## config.mk

```make
export PLATFORM = asap7
export DESIGN_NAME = cjb_alu_ctrl_v_flat
export DESIGN_NICKNAME = d
export VERILOG_FILES = /design/src/rtl/cjb_alu_ctrl_defs.sv /design/src/rtl/cjb_alu_ctrl_v_if.sv /design/src/rtl/cjb_regfile4x8_v.sv /design/src/rtl/cjb_alu_ctrl_v.sv /design/src/flat_wrapper.sv
export SDC_FILE = /design/constraint.sdc
export NUM_CORES = 1
export LEC_CHECK = 0
export ABC_AREA = 1
export BUFFER_PORTS_ARGS = -buffer_cell BUFx2_ASAP7_75t_R
export CAP_MARGIN = 20
export CELL_PAD_IN_SITES_DETAIL_PLACEMENT = 0
export CELL_PAD_IN_SITES_GLOBAL_PLACEMENT = 2
export CORE_UTILIZATION = 25
export CORNER = TC
export CTS_CLUSTER_SIZE = 24
export DETAILED_ROUTE_END_ITERATION = 8
export PLACE_DENSITY_LB_ADDON = 0.08
export SLEW_MARGIN = 20
export SYNTH_ARGS = -nofsm -noshare
export SYNTH_HDL_FRONTEND = slang
export SYNTH_HIERARCHICAL = 1
export SYNTH_MINIMUM_KEEP_SIZE = 0
export SYNTH_SLANG_ARGS = --single-unit
```

## constraint.sdc

```tcl
# times in ps, capacitances in fF
create_clock -name Clock -period 260 [get_ports Clock]
set_clock_uncertainty 10 [all_clocks]
set_input_delay 26 -clock Clock [delete_from_list [all_inputs] [get_ports Clock]]
set_output_delay 26 -clock Clock [all_outputs]
set_load 2 [all_outputs]
```

## src/rtl/cjb_alu_ctrl_defs.sv

```systemverilog
// Shared definitions for the ALU sequencing controller: widths, FSM encodings,
// CNVZ bit positions and function-group codes.
package cjb_alu_ctrl_defs;

    localparam int DATA_W = 8;
    localparam int RA_W   = 2;

    typedef enum logic [1:0] {
        ST_IDLE = 2'b00,
        ST_EXEC = 2'b01,
        ST_DONE = 2'b10
    } state_e;

    localparam int CNVZ_C = 3;
    localparam int CNVZ_N = 2;
    localparam int CNVZ_V = 1;
    localparam int CNVZ_Z = 0;

    localparam logic [1:0] GRP_ARITH = 2'b00;
    localparam logic [1:0] GRP_LOGIC = 2'b01;
    localparam logic [1:0] GRP_SHIFT = 2'b10;
    localparam logic [1:0] GRP_CONST = 2'b11;

    function automatic logic [1:0] func_group(input logic [3:0] func);
        return func[3:2];
    endfunction

endpackage

```

## src/rtl/cjb_alu_ctrl_v_if.sv

```systemverilog
// Bus bundle between the instruction source / ALU side and the controller.
interface cjb_alu_ctrl_v_if;
    import cjb_alu_ctrl_defs::*;

    logic              Instr_Valid;
    logic              Instr_Ready;
    logic [3:0]        Instr_Func;
    logic [RA_W-1:0]   Instr_Rd;
    logic [RA_W-1:0]   Instr_Rx;
    logic [RA_W-1:0]   Instr_Ry;
    logic [1:0]        Instr_K;
    logic              Reg_Load;
    logic [RA_W-1:0]   Reg_Load_Sel;
    logic [DATA_W-1:0] Reg_Load_Data;
    logic [RA_W-1:0]   Reg_Rd_Sel;
    logic [DATA_W-1:0] Reg_Rd_Data;
    logic [3:0]        Func_Sel;
    logic [DATA_W-1:0] Operand_X;
    logic [DATA_W-1:0] Operand_Y;
    logic [1:0]        Const_K;
    logic              cin;
    logic [DATA_W-1:0] ALU_Result;
    logic [3:0]        ALU_CNVZ;
    logic              Done_Valid;
    logic [DATA_W-1:0] Done_Result;
    logic [3:0]        Status_CNVZ;

    modport slave (
        input  Instr_Valid, Instr_Func, Instr_Rd, Instr_Rx, Instr_Ry, Instr_K,
        input  Reg_Load, Reg_Load_Sel, Reg_Load_Data, Reg_Rd_Sel,
        input  ALU_Result, ALU_CNVZ,
        output Instr_Ready, Reg_Rd_Data, Func_Sel, Operand_X, Operand_Y,
        output Const_K, cin, Done_Valid, Done_Result, Status_CNVZ
    );

    modport master (
        output Instr_Valid, Instr_Func, Instr_Rd, Instr_Rx, Instr_Ry, Instr_K,
        output Reg_Load, Reg_Load_Sel, Reg_Load_Data, Reg_Rd_Sel,
        output ALU_Result, ALU_CNVZ,
        input  Instr_Ready, Reg_Rd_Data, Func_Sel, Operand_X, Operand_Y,
        input  Const_K, cin, Done_Valid, Done_Result, Status_CNVZ
    );

endinterface

```

## src/rtl/cjb_regfile4x8_v.sv

```systemverilog
// 4x8 register file: three combinational read ports, one synchronous write port.
module cjb_regfile4x8_v
    import cjb_alu_ctrl_defs::*;
(
    input  logic              Clock,
    input  logic              Reset,
    input  logic              we_i,
    input  logic [RA_W-1:0]   waddr_i,
    input  logic [DATA_W-1:0] wdata_i,
    input  logic [RA_W-1:0]   rx_sel_i,
    input  logic [RA_W-1:0]   ry_sel_i,
    input  logic [RA_W-1:0]   dbg_sel_i,
    output logic [DATA_W-1:0] rx_data_o,
    output logic [DATA_W-1:0] ry_data_o,
    output logic [DATA_W-1:0] dbg_data_o
);

    logic [DATA_W-1:0] regs_q [4];

    always_ff @(posedge Clock) begin
        if (Reset) begin
            for (int i = 0; i < 4; i++) regs_q[i] <= '0;
        end else if (we_i) begin
            regs_q[waddr_i] <= wdata_i;
        end
    end

    assign rx_data_o  = regs_q[rx_sel_i];
    assign ry_data_o  = regs_q[ry_sel_i];
    assign dbg_data_o = regs_q[dbg_sel_i];

endmodule

```

## src/rtl/cjb_alu_ctrl_v.sv

```systemverilog
// Sequencing controller for the 8-bit combinational ALU: accept, execute for one
// cycle, write result and flags back, pulse done.
//   state | meaning
//   IDLE  | ready for an instruction; operands captured on acceptance
//   EXEC  | ALU inputs held; result and flags written at the closing edge
//   DONE  | Done_Valid pulse; back to IDLE next
module cjb_alu_ctrl_v
    import cjb_alu_ctrl_defs::*;
(
    input  logic               Clock,
    input  logic               Reset,
    cjb_alu_ctrl_v_if.slave    bus
);

    state_e            state_q, state_d;
    logic [3:0]        func_sel_q;
    logic [DATA_W-1:0] operand_x_q;
    logic [DATA_W-1:0] operand_y_q;
    logic [1:0]        const_k_q;
    logic [RA_W-1:0]   rd_q;
    logic [3:0]        status_q;
    logic [DATA_W-1:0] done_result_q;

    logic              instr_ready;
    logic              accept;
    logic              done_valid;
    logic              wr_en;
    logic [RA_W-1:0]   wr_addr;
    logic [DATA_W-1:0] wr_data;
    logic [DATA_W-1:0] rx_data;
    logic [DATA_W-1:0] ry_data;

    cjb_regfile4x8_v u_regfile (
        .Clock      (Clock),
        .Reset      (Reset),
        .we_i       (wr_en),
        .waddr_i    (wr_addr),
        .wdata_i    (wr_data),
        .rx_sel_i   (bus.Instr_Rx),
        .ry_sel_i   (bus.Instr_Ry),
        .dbg_sel_i  (bus.Reg_Rd_Sel),
        .rx_data_o  (rx_data),
        .ry_data_o  (ry_data),
        .dbg_data_o (bus.Reg_Rd_Data)
    );

    always_ff @(posedge Clock) begin
        if (Reset) begin
            state_q       <= ST_IDLE;
            func_sel_q    <= '0;
            operand_x_q   <= '0;
            operand_y_q   <= '0;
            const_k_q     <= '0;
            rd_q          <= '0;
            status_q      <= '0;
            done_result_q <= '0;
        end else begin
            state_q <= state_d;
            // Read ports see pre-edge contents, so a same-edge load leaves the old operand.
            if (accept) begin
                func_sel_q  <= bus.Instr_Func;
                operand_x_q <= rx_data;
                operand_y_q <= ry_data;
                const_k_q   <= bus.Instr_K;
                rd_q        <= bus.Instr_Rd;
            end
            if (state_q == ST_EXEC) begin
                status_q      <= bus.ALU_CNVZ;
                done_result_q <= bus.ALU_Result;
            end
        end
    end

    always_comb begin
        state_d = ST_IDLE;
        case (state_q)
            ST_IDLE: state_d = accept ? ST_EXEC : ST_IDLE;
            ST_EXEC: state_d = ST_DONE;
            ST_DONE: state_d = ST_IDLE;
            default: state_d = ST_IDLE;
        endcase
    end

    always_comb begin
        instr_ready = (state_q == ST_IDLE) && !Reset;
        accept      = bus.Instr_Valid && instr_ready;
        done_valid  = (state_q == ST_DONE);
        // Single write port: an external load takes it over the writeback.
        wr_en       = 1'b0;
        wr_addr     = rd_q;
        wr_data     = bus.ALU_Result;
        if (bus.Reg_Load) begin
            wr_en   = 1'b1;
            wr_addr = bus.Reg_Load_Sel;
            wr_data = bus.Reg_Load_Data;
        end else if (state_q == ST_EXEC) begin
            wr_en   = 1'b1;
        end
    end

    assign bus.Instr_Ready = instr_ready;
    assign bus.Done_Valid  = done_valid;
    assign bus.Func_Sel    = func_sel_q;
    assign bus.Operand_X   = operand_x_q;
    assign bus.Operand_Y   = operand_y_q;
    assign bus.Const_K     = const_k_q;
    assign bus.cin         = status_q[CNVZ_C];
    assign bus.Done_Result = done_result_q;
    assign bus.Status_CNVZ = status_q;

endmodule

```

## src/flat_wrapper.sv

```systemverilog
// flat-port wrapper written by rule: the top's interface ports become plain ports
module cjb_alu_ctrl_v_flat import cjb_alu_ctrl_defs::*;
  (Clock, Reset, bus_Instr_Valid, bus_Instr_Func, bus_Instr_Rd, bus_Instr_Rx, bus_Instr_Ry, bus_Instr_K, bus_Reg_Load, bus_Reg_Load_Sel, bus_Reg_Load_Data, bus_Reg_Rd_Sel, bus_ALU_Result, bus_ALU_CNVZ, bus_Instr_Ready, bus_Reg_Rd_Data, bus_Func_Sel, bus_Operand_X, bus_Operand_Y, bus_Const_K, bus_cin, bus_Done_Valid, bus_Done_Result, bus_Status_CNVZ);
  cjb_alu_ctrl_v_if bus_i ();
  input  logic Clock;
  input  logic Reset;
  input wire logic [$bits(bus_i.Instr_Valid)-1:0] bus_Instr_Valid;
  input wire logic [$bits(bus_i.Instr_Func)-1:0] bus_Instr_Func;
  input wire logic [$bits(bus_i.Instr_Rd)-1:0] bus_Instr_Rd;
  input wire logic [$bits(bus_i.Instr_Rx)-1:0] bus_Instr_Rx;
  input wire logic [$bits(bus_i.Instr_Ry)-1:0] bus_Instr_Ry;
  input wire logic [$bits(bus_i.Instr_K)-1:0] bus_Instr_K;
  input wire logic [$bits(bus_i.Reg_Load)-1:0] bus_Reg_Load;
  input wire logic [$bits(bus_i.Reg_Load_Sel)-1:0] bus_Reg_Load_Sel;
  input wire logic [$bits(bus_i.Reg_Load_Data)-1:0] bus_Reg_Load_Data;
  input wire logic [$bits(bus_i.Reg_Rd_Sel)-1:0] bus_Reg_Rd_Sel;
  input wire logic [$bits(bus_i.ALU_Result)-1:0] bus_ALU_Result;
  input wire logic [$bits(bus_i.ALU_CNVZ)-1:0] bus_ALU_CNVZ;
  output wire logic [$bits(bus_i.Instr_Ready)-1:0] bus_Instr_Ready;
  output wire logic [$bits(bus_i.Reg_Rd_Data)-1:0] bus_Reg_Rd_Data;
  output wire logic [$bits(bus_i.Func_Sel)-1:0] bus_Func_Sel;
  output wire logic [$bits(bus_i.Operand_X)-1:0] bus_Operand_X;
  output wire logic [$bits(bus_i.Operand_Y)-1:0] bus_Operand_Y;
  output wire logic [$bits(bus_i.Const_K)-1:0] bus_Const_K;
  output wire logic [$bits(bus_i.cin)-1:0] bus_cin;
  output wire logic [$bits(bus_i.Done_Valid)-1:0] bus_Done_Valid;
  output wire logic [$bits(bus_i.Done_Result)-1:0] bus_Done_Result;
  output wire logic [$bits(bus_i.Status_CNVZ)-1:0] bus_Status_CNVZ;
  assign bus_i.Instr_Valid = bus_Instr_Valid;
  assign bus_i.Instr_Func = bus_Instr_Func;
  assign bus_i.Instr_Rd = bus_Instr_Rd;
  assign bus_i.Instr_Rx = bus_Instr_Rx;
  assign bus_i.Instr_Ry = bus_Instr_Ry;
  assign bus_i.Instr_K = bus_Instr_K;
  assign bus_i.Reg_Load = bus_Reg_Load;
  assign bus_i.Reg_Load_Sel = bus_Reg_Load_Sel;
  assign bus_i.Reg_Load_Data = bus_Reg_Load_Data;
  assign bus_i.Reg_Rd_Sel = bus_Reg_Rd_Sel;
  assign bus_i.ALU_Result = bus_ALU_Result;
  assign bus_i.ALU_CNVZ = bus_ALU_CNVZ;
  assign bus_Instr_Ready = bus_i.Instr_Ready;
  assign bus_Reg_Rd_Data = bus_i.Reg_Rd_Data;
  assign bus_Func_Sel = bus_i.Func_Sel;
  assign bus_Operand_X = bus_i.Operand_X;
  assign bus_Operand_Y = bus_i.Operand_Y;
  assign bus_Const_K = bus_i.Const_K;
  assign bus_cin = bus_i.cin;
  assign bus_Done_Valid = bus_i.Done_Valid;
  assign bus_Done_Result = bus_i.Done_Result;
  assign bus_Status_CNVZ = bus_i.Status_CNVZ;
  cjb_alu_ctrl_v u_core (.Clock(Clock), .Reset(Reset), .bus(bus_i));
endmodule
```

Yosys cells after proc, flatten, opt, wreduce, memory -nomap -nowiden
Memories as Yosys holds them, arrays and structs flattened. A register that Yosys moved wholly into a read port is not among the register bits.
Index checks and enable logic that the tools add are counted.
Operators by class
  eq/ne operators: 2
  mux-type cells: 14
  reduce and logical (&&, ||, !) cells: 5
Operators with widths (count)
  $mux 8: 2
  $mux 1: 9
  $reduce_or 8->1: 1
  $mux 2: 2
  $pmux 2 s2: 1
  $eq 2x1->1 const B: 1
  $eq 2x2->1 const B: 1
  $logic_and 1x1->1: 2
  $logic_not 2->1: 1
  $logic_not 1->1: 1
Word-level totals
  bits in writable memories: 32
  memories: 1
  bits of input ports: 40
  output and inout port bits: 45
  logic and storage cells: 28
  flip-flop bits (word level): 22
Memories
  u_core.u_regfile.regs_q: depth 4, width 8, read ports 3, clocked after memory_dff 2, wr ports 4, line cjb_regfile4x8_v.sv:18  | logic [DATA_W-1:0] regs_q [4];

Logic depth before layout (Yosys ltp)
Gate-level depths: netlist of the first run.
  word-level depth: 8
  mapped depth: 10
  mapped depth without buffers: 7

Hierarchy
The synthesis of the first run kept the hierarchy.
Modules (own cells, without submodules)
  cjb_alu_ctrl_v: sequential area each 11.081 sq um, instances 1, area each 33.651 sq um, cells each 257
  cjb_regfile4x8_v: sequential area each 9.331 sq um, instances 1, area each 31.901 sq um, cells each 258

Worst setup path before layout of the first run
No wires, ideal clock.
  path type: register to register
  start: register u_core.state_q[0]
  end: memory u_core.u_regfile.regs_q[3][3]
  library setup time: 20.8 ps
  period minus slack after synthesis: 290.8 ps
  stages on the path, launching flop included: 9
  required time: 229.2 ps
  data arrival time: 260.0 ps
  path buffers: 2
  slack: -30.8 ps
  path through: DFFHQNx1 -> INVx3 -> BUFx2 -> AO21x1 -> AND2x2 -> OAI21x1 -> BUFx6f -> NAND2x1 -> OAI21x1
RTL lines
  from (decl): line cjb_alu_ctrl_v.sv:15  | state_e state_q, state_d;
  from (signal assigned): line cjb_alu_ctrl_v.sv:58  | state_q <= state_d;
  to (decl): line cjb_regfile4x8_v.sv:18

==> reports/qor.csv, run 1 <==
metric,value,unit
start_kind,flip-flop,
overflow,0,
critPathSlowestCell,DFFHQNx2,
groute.usage.overall,0.0634,
synth.avg_cell_area,0.127,µm²
crit_family,simple AND/OR/NAND/NOR gates,
hold_violations,0,
worst_slew_pin_slew,92.4,ps
synth_top_area_frac,0.311,
crit_chain,AO21x2 -> INVx1 -> NOR2x2 -> NAND3x2 -> OAI22x1,
period_needed,249,ps
clk_latency,65,ps
dieArea,331,µm²
io_pins,85,
synth-seq-cells,70,
grt_pass1_wl,2560,µm
critPathKind,flip-flop to flip-flop,
antenna_cells,0,
firstDrtPassIters,3,
setup_viol,0,
cts.clk_slew.worst_paths,23,ps
cp_data_required_time,308,ps
synth_nets,555,
htreeDepth,3,
worstPathArrival,297,ps
slew_headroom,0.711,
pre_cts_ws,12.1,ps
power_density,11300,mW/mm²
synth_area_leaders,"DFFHQNx1 31%, OA21x2 15%, AO31x2 9.3%, INVx1 5.5%, NOR2x2 4.7%",
die_h,18.2,µm
wl_per_cell,2.15,µm
rows,59,
totalPowerFinal,0.909,mW
synth.distinct_cells,23,
cts.sinks,70,
final_common_cell,BUFx2,
final.setup.tns,0,ps
grt_pass1_vias,4658,
holdWs,6.60,ps
worst-path-buf-inv,1,
gp_congestion,0.508,
maxCapViolCount,0,
cts_made_buffers,9,
path_max_fanout,8,
final_cell_mix,"107 x BUFx2, 96 x OA21x2, 82 x INVx1",
cts_tree,built,
ir_drop,0.00485,V
drt_iter0_drc,59,
p_leak,68.4,nW
drive_gt1_frac,0.522,
vias,4775,
core_area,257,µm²
viasPerCell,6.16,
netlist_instances,515,
grt_max_degree,25,
hold_class,input pin to flip-flop,
drtAntennaViolNets,0,
rsz0062_at_grt,no,
yosysTopAreaCell,DFFHQNx1,
slowest_delay,73,ps
yosysWarnings,34,
slew_violations,0,
syn_area,65.6,µm²
initial_utilization,0.255,
die_w,18.2,µm
fmax,4020,MHz
finalWorstSetupSlack,11.1,ps
cts_buffer_depth,2,
yosysSeqAreaShare,0.311,
final_nets,693,
area_delta_synth_final,23.0,%
drc,0,
outcome,"finished, final reports clean",
dp_hpwl,1270,µm
fin_cells,775,
cts_root_buffer,BUFx4,
end_kind,flip-flop,
dp_cells,711,
io_buffer_count,84,
wl,1670,µm
period_share,0.957,
-- synth_stat cells --
cell type and count:
OAI22x1 16, NOR2x2 21, DFFHQNx1 70, INVx2 3, BUFx12f 4, AOI21x1 26
INVx3 2, OR3x1 22, BUFx3 2, BUFx6f 7, INVx4 1, AND2x2 10
OA21x2 96, AND3x1 14, OAI21x1 15, NOR3x2 1, AO31x2 26, NAND2x1 13
AO21x1 26, INVx1 82, BUFx2 24, NOR2x1 32, NAND3x2 2
-- worst register-to-register path, stage delays in order, from the launching register on --
cell      delay, ps
DFFHQNx2         73
AO21x2           42
INVx1            20
NOR2x2           32
NAND3x2          43
OAI22x1          24
-- flip-flops by register name (all words and copies together) (netlist names) --
register	flops
u_core/rd_q	2
u_core/bus.Func_Sel	4
u_core/bus.Operand_X	8
u_core/state_q	2
u_core/bus.Status_CNVZ	4
u_core/u_regfile/regs_q	32
u_core/bus.Const_K	2
u_core/bus.Operand_Y	8
u_core/bus.Done_Result	8
-- report_power, final --
group / switching (mW) / internal (mW) / total [mW] / leakage, nW
registers: 0.0138 / 0.346 / 0.359 / 15.6
clock network: 0.124 / 0.166 / 0.289 / 3.18
logic: 0.137 / 0.123 / 0.260 / 49.6
-- routing by layer --
metal	vias to the layer above	GRT usage	wire (µm)
M5	0	0.0188	58
M7	-	0	0
M2	2578	0.149	751
M4	59	0.0182	80
M3	157	0.123	779
M6	0	0	0
M1	1981	-	-
-- cell families (layout without fill, tap and decap cells) --
family                 Yosys count  after routing  synth area share
AOI/OAI and AO/OA              205            205             0.385
DFF                             70             70             0.311
and+or+nand+nor                115            115             0.181
buffers and inverters          125            267             0.122
-- cell type report --
cell class,count,area (µm²)
Inverter,88,3.99
Multi-Input combinational cell,320,37.2
Fill cell,1282,177
Sequential cell,70,20.4
Timing Repair Buffer,164,13.2
Tap cell,118,3.44
Clock buffer,13,2.11
Clock inverter,2,0.190
-- stage by stage --
stage / instance area (µm²) / utilization
floorplan: 65.7 / -
global placement: 74.2 / 0.289
detailed placement: 74.2 / 0.289
CTS: 80.0 / 0.311
global route: 80.6 / 0.313
finish: 80.6 / 0.313
-- worst paths after layout --
kind | start | to | slack [ps] | cells after the start
min | bus_Instr_Func[1] | u_core/bus.Func_Sel[1]$_SDFFE_PP0P_ | 7 | 5
max reg2reg | u_core/state_q[1]$_SDFF_PP0_ | u_core/u_regfile/regs_q[1][0]$_SDFFCE_PN0P_ | 11 | 5
min reg2reg | u_core/u_regfile/regs_q[1][4]$_SDFFCE_PN0P_ | u_core/u_regfile/regs_q[1][4]$_SDFFCE_PN0P_ | 53 | 1
max | u_core/state_q[1]$_SDFF_PP0_ | u_core/u_regfile/regs_q[1][0]$_SDFFCE_PN0P_ | 11 | 5
-- timing repair --
action	CTS	global route
gates resized for setup	5	1
hold buffers	23	0
setup buffers	16	10
pin swaps	1	0
hold endpoints to repair	29	0
endpoints found under the setup margin	9	7
gates cloned	1	0
No activity file was read; power rests on OpenSTA's default activity.
==> run 2: changes to the inputs <==
--- a/config.mk
+++ b/config.mk
@@ -14,7 +14,7 @@
 export CORNER = TC
 export CTS_CLUSTER_SIZE = 24
 export DETAILED_ROUTE_END_ITERATION = 8
-export PLACE_DENSITY_LB_ADDON = 0.08
+export PLACE_DENSITY = 0.62
 export SLEW_MARGIN = 20
 export SYNTH_ARGS = -nofsm -noshare
 export SYNTH_HDL_FRONTEND = slang
==> run 2 against run 1 <==
Effect of this change:
- wire length down 7.4%
- die area unchanged
- critical endpoint is now u_core/u_regfile/regs_q[1][2]$_SDFFCE_PN0P_
- power down 3.2%
- largest power group unchanged
- combinational power about the same
- cell area down 0.83%
- sequential share of layout area up 0.21 points
==> reports/qor.csv, run 2 (same netlist as run 1, synthesis figures left out) <==
metric,value,unit
regMostFlops,u_core/u_regfile/regs_q,
core_area,257,µm²
rsz0062_at_grt,yes,
grt_pass1_vias,4657,
largest_register_ff_count,32,
final_nets,685,
power_density,11000,mW/mm²
cts_root_buffer,BUFx4,
cts_made_buffers,9,
htreeDepth,3,
slew_violations,0,
worst_path_most_repeated_cell,BUFx6f,
path_max_fanout,8,
critPathKind,flip-flop to flip-flop,
die_w,18.2,µm
stdcell_area,80.0,µm²
io_pins,85,
outcome,"finished, final reports clean",
nFillCells,1269,
clk_latency,65,ps
cts_tree,built,
dpl_cell_area,73.5,µm²
holdWs,4.89,ps
setup_viol,0,
area_delta_synth_final,22.0,%
viasPerCell,6.19,
period_share,0.988,
final_util,0.311,
slowest_delay,74,ps
grt_pass1_wl,2400,µm
final_common_cell,BUFx2,
initial_utilization,0.255,
rows,59,
drtAntennaViolNets,0,
hold_violations,0,
drt_iter0_drc,43,
p_leak,67.6,nW
dp_hpwl,1200,µm
vias,4752,
overflow,0,
slew_headroom,0.675,
io_buffer_count,84,
maxCapViolCount,0,
worst_slew_pin_slew,104,ps
wl_per_cell,2.01,µm
antenna_cells,0,
worstPathArrival,305,ps
die_h,18.2,µm
dieArea,331,µm²
cts_buffer_depth,2,
groute.usage.overall,0.0581,
drive_gt1_frac,0.520,
cp_data_required_time,308,ps
drc,0,
critPathSlowestCell,DFFHQNx2,
hold_class,input pin to flip-flop,
firstDrtPassIters,3,
cts.clk_slew.worst_paths,24,ps
final_cell_mix,"104 x BUFx2, 96 x OA21x2, 81 x INVx1",
fmax,3890,MHz
wl,1550,µm
period_needed,257,ps
end_kind,flip-flop,
start_kind,flip-flop,
grt_max_degree,25,
crit_chain,BUFx6f -> AO21x2 -> BUFx6f -> INVx4 -> NOR2x2 -> NAND3x2 -> OAI22x1,
gp_congestion,0.551,
totalPowerFinal,0.880,mW
cts.sinks,70,
ir_drop,0.00318,V
==> run 2: final cells by class <==
class,instances,area (µm²),area share
clock buffers,12,1.68,0.0210
well taps,118,3.44,0.0430
inverters,88,4.07,0.0509
flip-flops and latches,70,20.4,0.255
clock inverters,4,0.408,0.00511
repair buffers,156,12.7,0.159
multi-input cells,320,37.2,0.466
==> run 2: critical path, delay by kind of cell (launching register included) <==
| kind | cells | cell delay (ps) |
|---|---|---|
| compound gates | 2 | 47 |
| simple gates | 2 | 59 |
| buf+inv | 3 | 56 |
| flops | 1 | 74 |
==> run 2: through the flow <==
stage,setup slack (ps),std cells,setup TNS (ps)
floorplan,-8.89,515,-163
global placement,10.4,704,0
detailed placement,8.11,704,0
CTS,-2.59,762,-18.0
global route,-3.73,768,-13.4
finish,3.19,768,0
==> run 2: final timing paths <==
check | from | endpoint | slack, ps | cells after the start
setup / recovery | u_core/state_q[1]$_SDFF_PP0_ | u_core/u_regfile/regs_q[1][2]$_SDFFCE_PN0P_ | 3 | 7
hold / removal | bus_Instr_K[0] | u_core/bus.Const_K[0]$_SDFFE_PP0P_ | 5 | 5
setup reg to reg | u_core/state_q[1]$_SDFF_PP0_ | u_core/u_regfile/regs_q[1][2]$_SDFFCE_PN0P_ | 3 | 7
hold reg to reg | u_core/u_regfile/regs_q[2][1]$_SDFFCE_PN0P_ | u_core/u_regfile/regs_q[2][1]$_SDFFCE_PN0P_ | 51 | 1
==> run 2: timing repair <==
action,in CTS,in global routing
hold buffers,23,0
pin swaps,0,11
setup buffers,18,7
resized for setup,7,11
setup endpoints to repair,8,26
hold endpoints to repair,24,0
gates cloned,1,0
==> run 2: report_power, final <==
group | internal, mW | switching, mW | leakage (nW)
logic | 0.121 | 0.136 | 49.2
registers | 0.346 | 0.0136 | 15.6
clock network | 0.133 | 0.131 | 2.75
==> run 2: routing by layer <==
| metal | vias to the layer above | global-route usage | part of all wire | routed length (µm) |
|---|---|---|---|---|
| M7 | - | 0 | 0 | 0 |
| M6 | 0 | 0 | 0 | 0 |
| M5 | 0 | 0.0189 | 0.038 | 59 |
| M4 | 58 | 0.0160 | 0.054 | 83 |
| M3 | 187 | 0.116 | 0.48 | 742 |
| M2 | 2541 | 0.132 | 0.43 | 660 |
| M1 | 1966 | - | - | - |
==> run 3: changes to the inputs <==
--- a/config.mk
+++ b/config.mk
@@ -15,6 +15,7 @@
 export CTS_CLUSTER_SIZE = 24
 export DETAILED_ROUTE_END_ITERATION = 8
 export PLACE_DENSITY = 0.62
+export RECOVER_POWER = 100
 export SLEW_MARGIN = 20
 export SYNTH_ARGS = -nofsm -noshare
 export SYNTH_HDL_FRONTEND = slang
==> run 3 against run 2 <==
Effect of this change:
- first-iteration DRC count rose by 7.0%
- non-clock buffer count did not move
- via count fell by 0.84%
- critical path type unchanged
==> reports/qor.csv, run 3 (same netlist as run 1, synthesis figures left out) <==
metric,value,unit
outcome,"finished, final reports clean",
regMostFlops,u_core/u_regfile/regs_q,
cts_tree,built,
setup_viol,0,
fin_cells,768,
clk_latency,65,ps
htreeDepth,3,
worst_path_most_repeated_cell,BUFx6f,
worstPathArrival,304,ps
crit_family,flip-flops,
p_leak,67.0,nW
drive_gt1_frac,0.520,
grt_pass1_wl,2400,µm
drtAntennaViolNets,0,
path_max_fanout,8,
core_area,257,µm²
reg2reg_setup_slack,3,ps
io_buffer_count,84,
worst-path-buf-inv,3,
final_cell_mix,"109 x BUFx2, 96 x OA21x2, 81 x INVx1",
wirelength_m2,664,µm
period_needed,257,ps
nFillCells,1273,
seqCellArea,20.4,µm²
pre_cts_ws,8.11,ps
final_common_cell,BUFx2,
critPathSlowestCell,DFFHQNx2,
hold_violations,0,
drt_iter0_drc,46,
largest_register_ff_count,32,
vias,4712,
hold_class,input pin to flip-flop,
area_delta_synth_final,21.6,%
slowest_delay,74,ps
crit_chain,BUFx6f -> AO21x2 -> BUFx6f -> INVx4 -> NOR2x2 -> NAND3x2 -> OAI22x1,
wl,1540,µm
power_density,11000,mW/mm²
firstDrtPassIters,3,
final_nets,685,
rows,59,
period_share,0.987,
die_h,18.2,µm
rsz0062_at_grt,yes,
initial_utilization,0.255,
io_pins,85,
end_kind,flip-flop,
finalWorstSetupSlack,3.44,ps
m4_length,79,µm
fmax,3900,MHz
slew_headroom,0.675,
ir_drop,0.00315,V
critPathKind,flip-flop to flip-flop,
holdWs,4.92,ps
cts_root_buffer,BUFx4,
m3WireLength,741,µm
grt_max_degree,25,
worst_slew_pin_slew,104,ps
viasPerCell,6.14,
multi_input_area,37.2,µm²
dp_cells,704,
dieArea,331,µm²
cts.sinks,70,
wl_per_cell,2.01,µm
final_util,0.310,
cts_buffer_depth,2,
dp_hpwl,1200,µm
grt_pass1_vias,4657,
totalPowerFinal,0.878,mW
drc,0,
cts.clk_slew.worst_paths,24,ps
slew_violations,0,
antenna_cells,0,
groute.usage.overall,0.0581,
cp_data_required_time,308,ps
die_w,18.2,µm
overflow,0,
cts_made_buffers,9,
start_kind,flip-flop,
maxCapViolCount,0,
gp_congestion,0.551,
## run 3: changes by cell type in the layout (fill, tap and decap cells not counted)
cell,delta
BUFx2,+5
BUFx3,-4
BUFx12f,-1
## run 3: per-stage QoR
| stage | setup TNS [ps] | instance area (µm²) |
|---|---|---|
| 6_report | 0 | 79.7 |
| 3_5_place_dp | 0 | 73.5 |
| 4_1_cts | -18.0 | 79.3 |
| 3_3_place_gp | 0 | 73.5 |
| 2_1_floorplan | -163 | 65.7 |
| 5_1_grt | -16.1 | 79.7 |
## run 3: layout make-up
| cell class | instances | area share |
|---|---|---|
| Inverter | 88 | 0.0510 |
| Sequential cell | 70 | 0.256 |
| Tap cell | 118 | 0.0432 |
| Multi-Input combinational cell | 320 | 0.467 |
| Clock inverter | 4 | 0.00512 |
| Timing Repair Buffer | 156 | 0.156 |
| Clock buffer | 12 | 0.0210 |
## run 3: worst paths after layout
path | from | to | cells past startpoint
worst max-delay path | u_core/state_q[1]$_SDFF_PP0_ | u_core/u_regfile/regs_q[1][2]$_SDFFCE_PN0P_ | 7
worst min-delay path | bus_Instr_K[0] | u_core/bus.Const_K[0]$_SDFFE_PP0P_ | 5
worst max register to register | u_core/state_q[1]$_SDFF_PP0_ | u_core/u_regfile/regs_q[1][2]$_SDFFCE_PN0P_ | 7
worst min register to register | u_core/u_regfile/regs_q[2][1]$_SDFFCE_PN0P_ | u_core/u_regfile/regs_q[2][1]$_SDFFCE_PN0P_ | 1
## run 3: worst min-delay path: stages
cell and delay, ps:
BUFx2 15, BUFx2 17, INVx1 8, AO31x2 22, NOR2x2 8
## run 3: repair_timing
item / CTS / global route
setup endpoints to repair: 8 / 26
hold buffers: 23 / 0
cloned: 1 / 0
setup buffers: 18 / 7
resized for setup: 7 / 11
hold endpoints to repair: 24 / 0
pin swaps: 0 / 11
## run 3: per-layer routing
layer,vias to the layer above,part of all wire,GRT usage
M1,1966,-,-
M2,2519,0.43,0.132
M3,169,0.48,0.116
M4,58,0.051,0.0160
M5,0,0.038,0.0189
M6,0,0,0
M7,-,0,0
## run 3: where the power goes
| part | internal, mW | switching [mW] | leakage [nW] |
|---|---|---|---|
| combinational | 0.120 | 0.135 | 48.6 |
| sequential | 0.346 | 0.0136 | 15.6 |
| clock | 0.133 | 0.131 | 2.75 |
| total | 0.598 | 0.280 | 67.0 |
